==> src/rtl/top.sv <==
// Serial configuration loader: shifts {STAT_INIT, DYN_INIT} MSB-first through a
// 104-bit chain, then latches the chain into the dynamic/static outputs once.
module top #(
    parameter logic [15:0] DYN_INIT  = 16'hA5C3,
    parameter logic [87:0] STAT_INIT = 88'h0123456789ABCDEF012345
) (
    input  logic         CLK,
    input  logic         RST_N,
    output logic [15:0]  DYNLATCH,
    output logic [87:0]  STATLATCH,
    output logic         ENFIN,
    output logic         generated_signal
);

    typedef enum logic [1:0] {IDLE, SHIFT, LATCH, DONE} state_t;

    localparam int unsigned CHAIN_W = 104;

    state_t               state, state_nxt;
    logic [CHAIN_W-1:0]   src;
    logic [CHAIN_W-1:0]   chain;
    logic [6:0]           cnt;

    always_comb begin
        state_nxt        = state;
        generated_signal = 1'b0;
        case (state)
            IDLE:  state_nxt = SHIFT;
            SHIFT: begin
                generated_signal = src[CHAIN_W-1];
                if (cnt == 7'd103) state_nxt = LATCH;
            end
            LATCH: state_nxt = DONE;
            DONE:  state_nxt = DONE;
            default: state_nxt = IDLE;
        endcase
    end

    // RST_N is active-high despite its name; it also reloads the source word.
    always_ff @(posedge CLK) begin
        if (RST_N) begin
            state     <= IDLE;
            src       <= {STAT_INIT, DYN_INIT};
            chain     <= '0;
            cnt       <= '0;
            DYNLATCH  <= '0;
            STATLATCH <= '0;
            ENFIN     <= 1'b0;
        end else begin
            state <= state_nxt;
            if (state == SHIFT) begin
                chain <= {chain[CHAIN_W-2:0], generated_signal};
                src   <= {src[CHAIN_W-2:0], 1'b0};
                cnt   <= cnt + 7'd1;
            end
            // Outputs only ever see the completed chain, never a partial shift.
            if (state == LATCH) begin
                DYNLATCH  <= chain[15:0];
                STATLATCH <= chain[CHAIN_W-1:16];
                ENFIN     <= 1'b1;
            end
        end
    end

endmodule

==> config.mk <==
export PLATFORM = ihp-sg13g2
export DESIGN_NAME = top
export DESIGN_NICKNAME = d
export VERILOG_FILES = /design/src/rtl/top.sv
export SDC_FILE = /design/constraint.sdc
export NUM_CORES = 1
export LEC_CHECK = 0
export ABC_AREA = 1
export BUFFER_PORTS_ARGS = -buffer_cell sg13g2_buf_4
export CAP_MARGIN = 20
export CORE_ASPECT_RATIO = 0.9
export CORE_UTILIZATION = 58
export CTS_CLUSTER_DIAMETER = 150
export DETAILED_ROUTE_END_ITERATION = 12
export GPL_TIMING_DRIVEN = 0
export HOLD_SLACK_MARGIN = 0.12
export PLACE_DENSITY = 0.93
export SYNTH_ARGS = -nofsm -noshare
export SYNTH_HDL_FRONTEND = slang
export SYNTH_SLANG_ARGS = --single-unit
==> constraint.sdc <==
create_clock -name CLK -period 2.45 [get_ports CLK]
set_clock_uncertainty 0.2 [all_clocks]
set_input_delay 0.1225 -clock CLK [delete_from_list [all_inputs] [get_ports CLK]]
set_output_delay 0.1225 -clock CLK [all_outputs]
set_load 0.03 [all_outputs]
==> ihp-sg13g2_excerpts/config.mk <==
# From ihp-sg13g2/config.mk (excerpt)
# A value set with ?= is a default, which the design's own settings replace.
export DONT_USE_CELLS += \
sg13g2_lgcp_1 \
sg13g2_sighold \
sg13g2_slgcp_1 \
sg13g2_dfrbp_2
export IO_PLACER_V ?= Metal2
export IO_PLACER_H ?= Metal3
export MIN_ROUTING_LAYER    ?= Metal2
export MAX_ROUTING_LAYER    ?= Metal5
==> ihp-sg13g2_excerpts/tech.lef <==
# From ihp-sg13g2/lef/sg13g2_tech.lef (excerpt)
LAYER Metal1
  TYPE ROUTING ;
  DIRECTION HORIZONTAL ;
  PITCH 0.42 ;
  WIDTH 0.16 ;
END Metal1
LAYER Metal2
  TYPE ROUTING ;
  DIRECTION VERTICAL ;
  PITCH 0.48 ;
  WIDTH 0.20 ;
END Metal2
LAYER Metal3
  TYPE ROUTING ;
  DIRECTION HORIZONTAL ;
  PITCH 0.42 ;
  WIDTH 0.20 ;
END Metal3
LAYER Metal4
  TYPE ROUTING ;
  DIRECTION VERTICAL ;
  PITCH 0.48 ;
  WIDTH 0.20 ;
END Metal4
LAYER Metal5
  TYPE ROUTING ;
  DIRECTION HORIZONTAL ;
  PITCH 0.42 ;
  WIDTH 0.20 ;
END Metal5
# From ihp-sg13g2/lef/sg13g2_stdcell.lef (excerpt)
SITE CoreSite
  CLASS CORE ;
  SIZE 0.48 BY 3.78 ;
END CoreSite
==> ihp-sg13g2_excerpts/setRC.tcl <==
# From ihp-sg13g2/setRC.tcl (excerpt)
# Resistance in kohm and capacitance in pF, per um of wire. Final timing uses extracted values instead.
set_layer_rc -layer Metal2 -resistance 2.53519E-03 -capacitance 1.69121E-04
set_layer_rc -layer Metal3 -resistance 1.54329E-03 -capacitance 1.82832E-04
set_layer_rc -layer Metal4 -resistance 6.31424E-04 -capacitance 1.66454E-04
set_layer_rc -layer Metal5 -resistance 6.84051E-04 -capacitance 8.57431E-05
set_wire_rc -signal -resistance 2.07259E-03 -capacitance 1.73072E-04
set_wire_rc -clock -resistance 2.48603E-03 -capacitance 1.44812E-04
==> ihp-sg13g2_excerpts/cells.lib <==
/* Parts of the Liberty data used for synthesis and timing (excerpt, values as in the source). It
   holds, for a selection of cell families, the type with the most instances after synthesis (run
   1). Some cells of the worst setup path after layout (run 1) are included. Some of that path's
   arcs have their delay table, in full. Of an arc's conditions, only those that set its delay on
   the path are kept. The other tables are samples, cut to their first index points. Other cells,
   attributes and tables are omitted. */
/* ihp-sg13g2/lib/sg13g2_stdcell_typ_1p20V_25C.lib */
library (sg13g2_stdcell_typ_1p20V_25C) {
  delay_model : table_lookup;
  capacitive_load_unit (1,pf);
  leakage_power_unit : "1pW";
  time_unit : "1ns";
  voltage_unit : "1V";
  input_threshold_pct_fall : 50;
  input_threshold_pct_rise : 50;
  nom_temperature : 25;
  nom_voltage : 1.2;
  output_threshold_pct_fall : 50;
  output_threshold_pct_rise : 50;
  slew_lower_threshold_pct_fall : 20;
  slew_lower_threshold_pct_rise : 20;
  slew_upper_threshold_pct_fall : 80;
  slew_upper_threshold_pct_rise : 80;
  operating_conditions (sg13g2_stdcell_typ_1p20V_25C) {
    process : 1;
    temperature : 25;
    voltage : 1.2;
  }
  lu_table_template (TIMING_DELAY_7x7ds1) {
    variable_1 : input_net_transition;
    variable_2 : total_output_net_capacitance;
  }
  power_lut_template (passive_POWER_7x1ds1) {
    variable_1 : input_transition_time;
  }
  cell (sg13g2_a21oi_1) {
    area : 9.072;
    cell_leakage_power : 114.477;
    pin (Y) {
      direction : "output";
      function : "!((A1*A2)+B1)";
    }
    pin (A1) {
      direction : "input";
      capacitance : 0.00301392;
      rise_capacitance : 0.00298592;
      fall_capacitance : 0.00304192;
    }
    pin (A2) {
      direction : "input";
      capacitance : 0.00304949;
      rise_capacitance : 0.00309582;
      fall_capacitance : 0.00300316;
    }
    pin (B1) {
      direction : "input";
      capacitance : 0.00287829;
      rise_capacitance : 0.0029488;
      fall_capacitance : 0.00280779;
    }
  }
  cell (sg13g2_buf_4) {
    area : 14.5152;
    pin (X) {
      direction : "output";
      function : "A";
      timing () {
        related_pin : "A";
        timing_sense : positive_unate;
        timing_type : combinational;
        cell_fall (TIMING_DELAY_7x7ds1) {
          index_1 ("0.0186, 0.0966, 0.174, 0.3294, 0.6408, 1.263, 2.5074");
          index_2 ("0.001, 0.0936, 0.156, 0.2592, 0.432, 0.72, 1.2");
          values ( \
            "0.0624446, 0.126646, 0.162059, 0.219971, 0.3164, 0.47678, 0.744084", \
            "0.0998451, 0.165055, 0.200625, 0.258456, 0.354944, 0.515315, 0.782426", \
            "0.124525, 0.191821, 0.227359, 0.285247, 0.381483, 0.541902, 0.809068", \
            "0.159644, 0.231784, 0.267445, 0.325087, 0.421314, 0.581694, 0.848629", \
            "0.206049, 0.287523, 0.324136, 0.381138, 0.476863, 0.636349, 0.903047", \
            "0.260422, 0.356317, 0.393672, 0.451581, 0.546171, 0.704788, 0.970741", \
            "0.316414, 0.433542, 0.476436, 0.536923, 0.632485, 0.792146, 1.05667" \
          );
        }
      }
    }
    pin (A) {
      direction : "input";
      capacitance : 0.00370215;
      rise_capacitance : 0.0038592;
      fall_capacitance : 0.00354511;
    }
  }
  cell (sg13g2_dfrbpq_1) {
    area : 48.9888;
    cell_leakage_power : 510.516;
    pin (Q) {
      direction : "output";
      function : "IQ";
    }
    pin (CLK) {
      direction : "input";
      capacitance : 0.00276968;
      rise_capacitance : 0.00296935;
      fall_capacitance : 0.00253673;
      internal_power () {
        rise_power (passive_POWER_7x1ds1) {
          index_1 ("0.0186, 0.0966, 0.174");
          values ( \
            "0.0110468, 0.0106605, 0.0106869" \
          );
        }
      }
    }
    pin (D) {
      direction : "input";
      capacitance : 0.00141962;
      rise_capacitance : 0.00140953;
      fall_capacitance : 0.00142972;
    }
    pin (RESET_B) {
      direction : "input";
      capacitance : 0.00508666;
      rise_capacitance : 0.00509659;
      fall_capacitance : 0.00507838;
    }
    ff (IQ,IQN) {
      clear : "RESET_B'";
      clocked_on : "CLK";
      next_state : "D";
    }
  }
  cell (sg13g2_inv_1) {
    area : 5.4432;
    cell_leakage_power : 63.0032;
    pin (Y) {
      direction : "output";
      function : "!(A)";
    }
    pin (A) {
      direction : "input";
      capacitance : 0.00286745;
      rise_capacitance : 0.0029192;
      fall_capacitance : 0.00281571;
    }
  }
  cell (sg13g2_o21ai_1) {
    area : 9.072;
    cell_leakage_power : 126.64;
    pin (Y) {
      direction : "output";
      function : "!((A1+A2)*B1)";
      timing () {
        related_pin : "B1";
        timing_sense : negative_unate;
        timing_type : combinational;
        when : "(!A1 * A2)";
        cell_fall (TIMING_DELAY_7x7ds1) {
          index_1 ("0.0186, 0.0966, 0.174, 0.3294, 0.6408, 1.263, 2.5074");
          index_2 ("0.001, 0.0234, 0.039, 0.0648, 0.108, 0.18, 0.3");
          values ( \
            "0.0305325, 0.125421, 0.189685, 0.295857, 0.473533, 0.769475, 1.2627", \
            "0.0513187, 0.164905, 0.230136, 0.336448, 0.514298, 0.81075, 1.30396", \
            "0.0623565, 0.198658, 0.268314, 0.376429, 0.554242, 0.850408, 1.34397", \
            "0.0764785, 0.250706, 0.332275, 0.450627, 0.633447, 0.929889, 1.42266", \
            "0.0946925, 0.325776, 0.429484, 0.57201, 0.778373, 1.08925, 1.58432", \
            "0.116567, 0.429012, 0.565673, 0.750947, 1.00547, 1.36629, 1.89842", \
            "0.139551, 0.558188, 0.747135, 0.995308, 1.33004, 1.78661, 2.42144" \
          );
        }
      }
    }
    pin (A1) {
      direction : "input";
      capacitance : 0.00337155;
      rise_capacitance : 0.00346418;
      fall_capacitance : 0.00327892;
    }
    pin (A2) {
      direction : "input";
      capacitance : 0.0033406;
      rise_capacitance : 0.00352754;
      fall_capacitance : 0.00315366;
    }
    pin (B1) {
      direction : "input";
      capacitance : 0.00320963;
      rise_capacitance : 0.00329962;
      fall_capacitance : 0.00311964;
    }
  }
}
# --- Cells and area after synthesis (run 1), for the excerpt's cell types ---
synth_cell_usage:
  columns: ["cell", "n", "area_um2"]
  rows:
  - ["dfrbpq_1", 322, 15774.4]
  - ["o21ai_1", 310, 2812.3]
  - ["a21oi_1", 291, 2640.0]
  - ["inv_1", 162, 881.8]
  - ["buf_4", 3, 43.5]
  - ["types not in the excerpt (15)", 163, 1444.3]
  - ["total", 1251, 23596.3]

# --- Worst setup path after layout (run 1), arc by arc ---
# Extracted parasitics: loads include the wires, and delays are computed at the effective capacitance, not at the whole load.
layout_launch:
  kind: "input port to flip-flop"
  port_arrival_ns: 0.1225
layout_path_arcs:
  columns: ["cell", "arc", "edges", "wire_delay_in_ns", "in_slew_ns", "fanout", "load_cap_pF", "cell_delay_ns", "out_arrival_ns"]
  rows:
  - ["dlygate4sd3_1", "A -> X", "fall -> fall", 0.0000, 0.0000, 1, 0.0057, 0.3651, 0.4876]
  - ["buf_4", "A -> X", "fall -> fall", 0.0001, 0.0443, 8, 0.0532, 0.1102, 0.5978]
  - ["inv_1", "A -> Y", "fall -> rise", 0.0020, 0.0547, 1, 0.0094, 0.0577, 0.6575]
  - ["buf_4", "A -> X", "rise -> rise", 0.0001, 0.0510, 2, 0.0196, 0.1033, 0.7609]
  - ["buf_1", "A -> X", "rise -> rise", 0.0002, 0.0368, 8, 0.0645, 0.2372, 0.9984]
  - ["buf_2", "A -> X", "rise -> rise", 0.0014, 0.2665, 3, 0.0232, 0.1748, 1.1746]
  - ["buf_1", "A -> X", "rise -> rise", 0.0006, 0.0639, 8, 0.0727, 0.2704, 1.4456]
  - ["buf_2", "A -> X", "rise -> rise", 0.0038, 0.2998, 3, 0.0215, 0.1801, 1.6296]
  - ["buf_1", "A -> X", "rise -> rise", 0.0001, 0.0618, 8, 0.0399, 0.1798, 1.8094]
  - ["o21ai_1", "B1 -> Y", "rise -> fall", 0.0006, 0.1678, 1, 0.0040, 0.0795, 1.8895]
  - ["a21oi_1", "B1 -> Y", "fall -> rise", 0.0000, 0.0597, 1, 0.0022, 0.0663, 1.9558]
  - ["dlygate4sd3_1", "A -> X", "rise -> rise", 0.0000, 0.0578, 1, 0.0028, 0.3719, 2.3277]
layout_capture:
  t_arrival_ns: 2.3277
  required_ns: 2.4554
  setup_slack_ns: 0.1277

==> flow_metrics.env, run 1 <==
export IMPL_root_buffer="buf_8"
export IMPL_rows=50
export IMPL_die_h_um=226
export IMPL_synth_compound_area_frac=0.243
export IMPL_grt_usage=0.144
export IMPL_clkTransAtPathRegs_ns=0.03
export IMPL_vias_per_cell=6.54
export IMPL_leakagePower_nw=838
export IMPL_final_setup_tns_ns=0
export IMPL_wl_metal2_um=31600
export IMPL_status="complete, no violations"
export IMPL_crit_required_ns=2.46
export IMPL_wl_metal4_um=7660
export IMPL_hold_path_class="reg2reg"
export IMPL_cp_start_kind="input pin"
export IMPL_p_comb_frac=0.047
export IMPL_cts_tree="built"
export IMPL_synth_area_sq_mm=0.0236
export IMPL_first_pass_iters=5
export IMPL_yosysMostFrequentCell="dfrbpq_1"
export IMPL_diodes=0
export IMPL_crit_type="in2reg"
export IMPL_routed_wl_metal3_um=22200
export IMPL_num_nets_final=1893
export IMPL_yosysSeqAreaShare=0.669
export IMPL_synthToLayoutAreaGrowth_pct=33.9
export IMPL_slowest_stage="dlygate4sd3_1"
export IMPL_chipWidth_um=248
export IMPL_fin_crit_sh=0.948
export IMPL_ys_ff_latch=322
export IMPL_ir_worst_vdd_v=0.0120
export IMPL_reg2reg_depth=11
export IMPL_synthSimpleGateAreaFrac=0.0133
export IMPL_ys_flop_type="dfrbpq_1"
export IMPL_cpPeakStageDelay_ns=0.37
export IMPL_totalWireLength_um=61700
export IMPL_critPathMaxFanout=8
export IMPL_p_int_mw=10.7
export IMPL_cts_resized=0
export IMPL_first_iter_violations=1454
export IMPL_synth_comb_area_leader="compound AO/OA/AOI/OAI gates"
export IMPL_ys_warn_count=1
export IMPL_max_cap_violations=0
export IMPL_hold_viol=0
export IMPL_drt_drc_violations_left=0
export IMPL_drv_slew=0
export IMPL_grt_antenna_before_repair=0
export IMPL_worstHoldPathCells=2
export IMPL_post_route_util=0.788
export IMPL_cts_max_level=3
export IMPL_path_cells="dlygate4sd3_1 > buf_4 > inv_1 > buf_4 > buf_1 > buf_2 > buf_1 > buf_2 > buf_1 > o21ai_1 > a21oi_1 > dlygate4sd3_1"
export IMPL_synthTopCellsByCount="dfrbpq_1 (322), o21ai_1 (310), a21oi_1 (291)"
export IMPL_drv_fanout=0
export IMPL_crit_path_end_kind="register"
export IMPL_ant_nets=0
export IMPL_hpwl_um=36300
export IMPL_switching_power_mw=2.13
export IMPL_coreArea_sq_mm=0.0401
export IMPL_gp_congestion=0.470
export IMPL_cp_common_cell="buf_1"
export IMPL_clk_latency_ns=0.32
export IMPL_p_total_mw=12.8
export IMPL_arrival_ns=2.33
export IMPL_numCtsBuffers=50
export IMPL_routedWlPerCell_um=32.5
export IMPL_tapCellCount=0
export IMPL_synth_area_per_cell_sq_um=18.9
export IMPL_pin_count=108
export IMPL_initial_core_util=0.588
export IMPL_syn_inst=1251
export IMPL_yosys_area_top_type="dfrbpq_1"
export IMPL_max_freq_mhz=431
export IMPL_p_sw_frac=0.167
export IMPL_grt_pass1_vias=12000
export IMPL_ys_types=20
export IMPL_period_needed_ns=2.32
export IMPL_ctsLongestPathBuffers=3
export IMPL_fin_hold_ws_ns=0.115
export IMPL_grt_max_degree=9
export IMPL_die_area_sq_mm=0.0560
export IMPL_synth_xor_area_frac=0
export IMPL_pwr_share_clk=0.375
export IMPL_setup_violations_final=0
export IMPL_cts_sinks=322
export IMPL_muxShareOfSynthArea=0
export IMPL_vias=12400
export IMPL_power_density_mw_per_mm2=406
export IMPL_reg2reg_slack_ns=0.20
export IMPL_overflow=0
export IMPL_slew_headroom=0.875
export IMPL_grt_pass1_wl_um=93400
export IMPL_seqPwrFrac=0.578
export IMPL_synth_area_leaders="dfrbpq_1 (67%), o21ai_1 (12%), a21oi_1 (11%)"
export IMPL_rsz0062_at_grt="false"
export IMPL_drive_gt1_frac=0.118
export IMPL_port_buffers=106
export IMPL_yosysTopAreaCellShare=0.669
export IMPL_worstMarginPinSlew_ns=0.312
-- placed cells by master, fill, tap and decap left out, drive strengths merged --
cell type / instances
a21oi: 291
nand2: 8
a21o: 22
nand4: 3
nand2b: 1
nor2b: 2
and2: 3
nand3: 1
tiehi: 322
nor3: 6
dlygate4sd3: 57
nor2: 13
dfrbpq: 322
o21ai: 310
inv: 163
buf: 373
-- metal layers --
metal	up-vias	part of all wire	global-route usage
Metal1	5477	-	-
Metal2	5901	0.51	0.395
Metal3	995	0.36	0.181
Metal4	36	0.12	0.0288
Metal5	-	0.0043	0.000680
-- path summary, 6_finish.rpt --
kind,endpoint,start
hold / removal,DYNLATCH[2]$_SDFFE_PP0P_,chain[2]$_SDFFE_PP0P_
hold reg to reg,DYNLATCH[2]$_SDFFE_PP0P_,chain[2]$_SDFFE_PP0P_
setup / recovery,chain[80]$_SDFFE_PP0P_,RST_N
setup reg to reg,chain[80]$_SDFFE_PP0P_,state[1]$_SDFFE_PP0P_
-- power groups by stage --
stage                     clock network [mW]  logic [mW]  registers, mW
after detailed placement                   0       0.446           7.45
after floorplan                            0       0.308           7.42
after global placement                     0       0.386           7.43
final                                   4.80       0.606           7.40
after CTS                               4.74       0.540           7.39
after global routing                    4.97       0.656           7.41
-- final cells by class --
| cell class | count | area (sq um) |
|---|---|---|
| fillers | 1245 | 8510 |
| flip-flops and latches | 322 | 15800 |
| plain buffers | 105 | 880 |
| inverters | 163 | 889 |
| repair buffers | 267 | 3220 |
| multi-input cells | 660 | 6050 |
| tie cells | 322 | 2340 |
| clock buffers | 58 | 2430 |
-- critical path: cells and delay by family --
family | cells | cell delay, ns
compound gates | 2 | 0.15
buf+inv | 10 | 2.05
-- registers in the layout, indices dropped and copies added, names as in the netlist --
name	count
src	104
ENFIN	1
cnt	7
chain	104
state	2
STATLATCH	88
DYNLATCH	16
-- kinds of logic after synthesis --
family / after synthesis
AO/OA/AOI/OAI: 623
flip-flops: 322
buffers and inverters: 268
AND/OR/NAND/NOR: 37
other: 1
-- stage by stage --
| step | worst slack, ns | instances | area, sq um |
|---|---|---|---|
| 3_3_place_gp | 1.16 | 1678 | 27500 |
| 5_1_grt | 0.0765 | 1897 | 31600 |
| 6_report | 0.128 | 1897 | 31600 |
| 2_1_floorplan | 1.43 | 1572 | 25900 |
| 4_1_cts | 0.203 | 1896 | 31600 |
| 3_5_place_dp | 0.523 | 1782 | 28200 |
-- timing repair --
item / 4_1_cts / 5_1_grt
endpoints found under the hold margin: 91 / 1
setup endpoints to repair: 0 / 0
setup buffers: 0 / 0
hold buffers: 56 / 1
No activity file was read; power rests on OpenSTA's default activity.
==> run 2, diff against run 1 <==
Settings changed: CORE_UTILIZATION 58 to 60, PLACE_DENSITY 0.93 to 0.95.
==> flow_metrics.env, run 2 (synthesis gave the netlist of run 1 again) <==
export IMPL_worstHoldPathCells=1
export IMPL_cts_max_level=3
export IMPL_layout_setup_ws_ns=0.332
export IMPL_status="complete, no violations"
export IMPL_reg2reg_from="state[1]$_SDFFE_PP0P_"
export IMPL_numCtsBuffers=50
export IMPL_pin_count=108
export IMPL_cts_sinks=322
export IMPL_drt_drc_violations_left=0
export IMPL_arrival_ns=2.09
export IMPL_max_cap_violations=0
export IMPL_grt_max_degree=9
export IMPL_top_regs="chain x104, src x104, STATLATCH x88"
export IMPL_leakagePower_nw=755
export IMPL_hp_start="src[71]$_SDFFE_PP1P_"
export IMPL_hold_path_class="reg2reg"
export IMPL_cp_common_cell="buf_1"
export IMPL_first_iter_violations=1470
export IMPL_path_cells="dlygate4sd3_1 > buf_4 > inv_1 > buf_4 > buf_1 > buf_2 > buf_1 > buf_2 > buf_1 > o21ai_1 > a21oi_1"
export IMPL_clkTransAtPathRegs_ns=0.03
export IMPL_port_buffers=106
export IMPL_reg2reg_depth=9
export IMPL_grt_pass1_vias=12400
export IMPL_critPathMaxFanout=8
export IMPL_vias_per_cell=6.83
export IMPL_drv_slew=0
export IMPL_chipWidth_um=244
export IMPL_die_area_sq_mm=0.0545
export IMPL_crit_path_end_kind="register"
export IMPL_placed_area_sq_mm=0.0282
export IMPL_worstMarginPinSlew_ns=0.357
export IMPL_grt_antenna_before_repair=0
export IMPL_final_setup_tns_ns=0
export IMPL_grt_pass1_wl_um=99500
export IMPL_post_cts_setup_buffers=0
export IMPL_routedWlPerCell_um=35.9
export IMPL_crit_required_ns=2.42
export IMPL_synthToLayoutAreaGrowth_pct=33.2
export IMPL_ant_nets=0
export IMPL_vias=12900
export IMPL_rsz0062_at_grt="false"
export IMPL_cpPeakStageDelay_ns=0.36
export IMPL_cp_top_family="buffers and inverters"
export IMPL_setup_violations_final=0
export IMPL_hpwl_um=38400
export IMPL_stdcell_area_sq_mm=0.0314
export IMPL_period_needed_ns=2.12
export IMPL_reg2reg_slack_ns=0.41
export IMPL_coreArea_sq_mm=0.0386
export IMPL_crit_type="in2reg"
export IMPL_drv_fanout=0
export IMPL_pre_cts_ws_ns=0.501
export IMPL_post_route_util=0.814
export IMPL_max_freq_mhz=472
export IMPL_initial_core_util=0.612
export IMPL_rows=49
export IMPL_cts_hold_buf=47
export IMPL_clk_latency_ns=0.33
export IMPL_layout_common_cells="dfrbpq_1 (322), tiehi (322), o21ai_1 (310)"
export IMPL_tapCellCount=0
export IMPL_drive_gt1_frac=0.118
export IMPL_cp_buffers_inverters=9
export IMPL_die_h_um=223
export IMPL_fin_crit_sh=0.864
export IMPL_totalWireLength_um=67700
export IMPL_fin_hold_ws_ns=0.113
export IMPL_cts_resized=0
export IMPL_ctsLongestPathBuffers=3
export IMPL_slew_headroom=0.858
export IMPL_power_density_mw_per_mm2=409
export IMPL_slowest_stage="dlygate4sd3_1"
export IMPL_p_total_mw=12.9
export IMPL_fin_cells=1887
export IMPL_r2r_end="STATLATCH[84]$_SDFFE_PP0P_"
export IMPL_cp_start_kind="input pin"
export IMPL_cts_tree="built"
export IMPL_ir_worst_vdd_v=0.00535
export IMPL_gp_congestion=0.472
export IMPL_first_pass_iters=5
export IMPL_dp_cells=1782
export IMPL_num_nets_final=1883
export IMPL_grt_usage=0.162
export IMPL_hold_viol=0
export IMPL_overflow=0
export IMPL_diodes=0
export IMPL_min_to="src[71]$_SDFFE_PP1P_"
export IMPL_root_buffer="buf_8"
## run 2: cell types whose count changed in the layout (fill, tap and decap cells not counted), sizes merged
cell	previous run	this run
dlygate4sd3	57	47
## run 2: power breakdown
part	switching, mW	internal (mW)
sequential	0.0861	7.32
clock	1.68	3.16
combinational	0.434	0.181
total	2.20	10.7
## run 2: worst max-delay path by stage
stage	from	to	slack, ns	cells past startpoint
global placement	RST_N	src[92]$_SDFFE_PP0P_	1.16	7
detailed placement	state[1]$_SDFFE_PP0P_	src[98]$_SDFFE_PP0P_	0.50	10
global route	RST_N	STATLATCH[37]$_SDFFE_PP0P_	0.25	11
finish	RST_N	STATLATCH[37]$_SDFFE_PP0P_	0.33	11
CTS	RST_N	STATLATCH[65]$_SDFFE_PP0P_	0.38	11
floorplan	state[1]$_SDFFE_PP0P_	STATLATCH[76]$_SDFFE_PP0P_	1.43	6
## run 2: layer usage
layer | up-vias | global-route usage | wire [um]
Metal4 | 36 | 0.0474 | 10500
Metal3 | 1229 | 0.198 | 23800
Metal2 | 6171 | 0.433 | 33200
Metal5 | - | 0 | 179
Metal1 | 5443 | - | -
## run 2: cell type report
class                   count  area, sq um
tie cells                 322         2340
repair buffers            257         3060
fillers                  1125         7160
multi-input cells         660         6050
flip-flops and latches    322        15800
clock buffers              58         2430
plain buffers             105          880
inverters                 163          889
## run 2: worst register-to-register path, delay by kind of cell, from the launching register on
kind | cells | stage delay, ns
compound gates | 1 | 0.16
buf+inv | 7 | 1.27
flops | 1 | 0.18
simple gates | 1 | 0.09
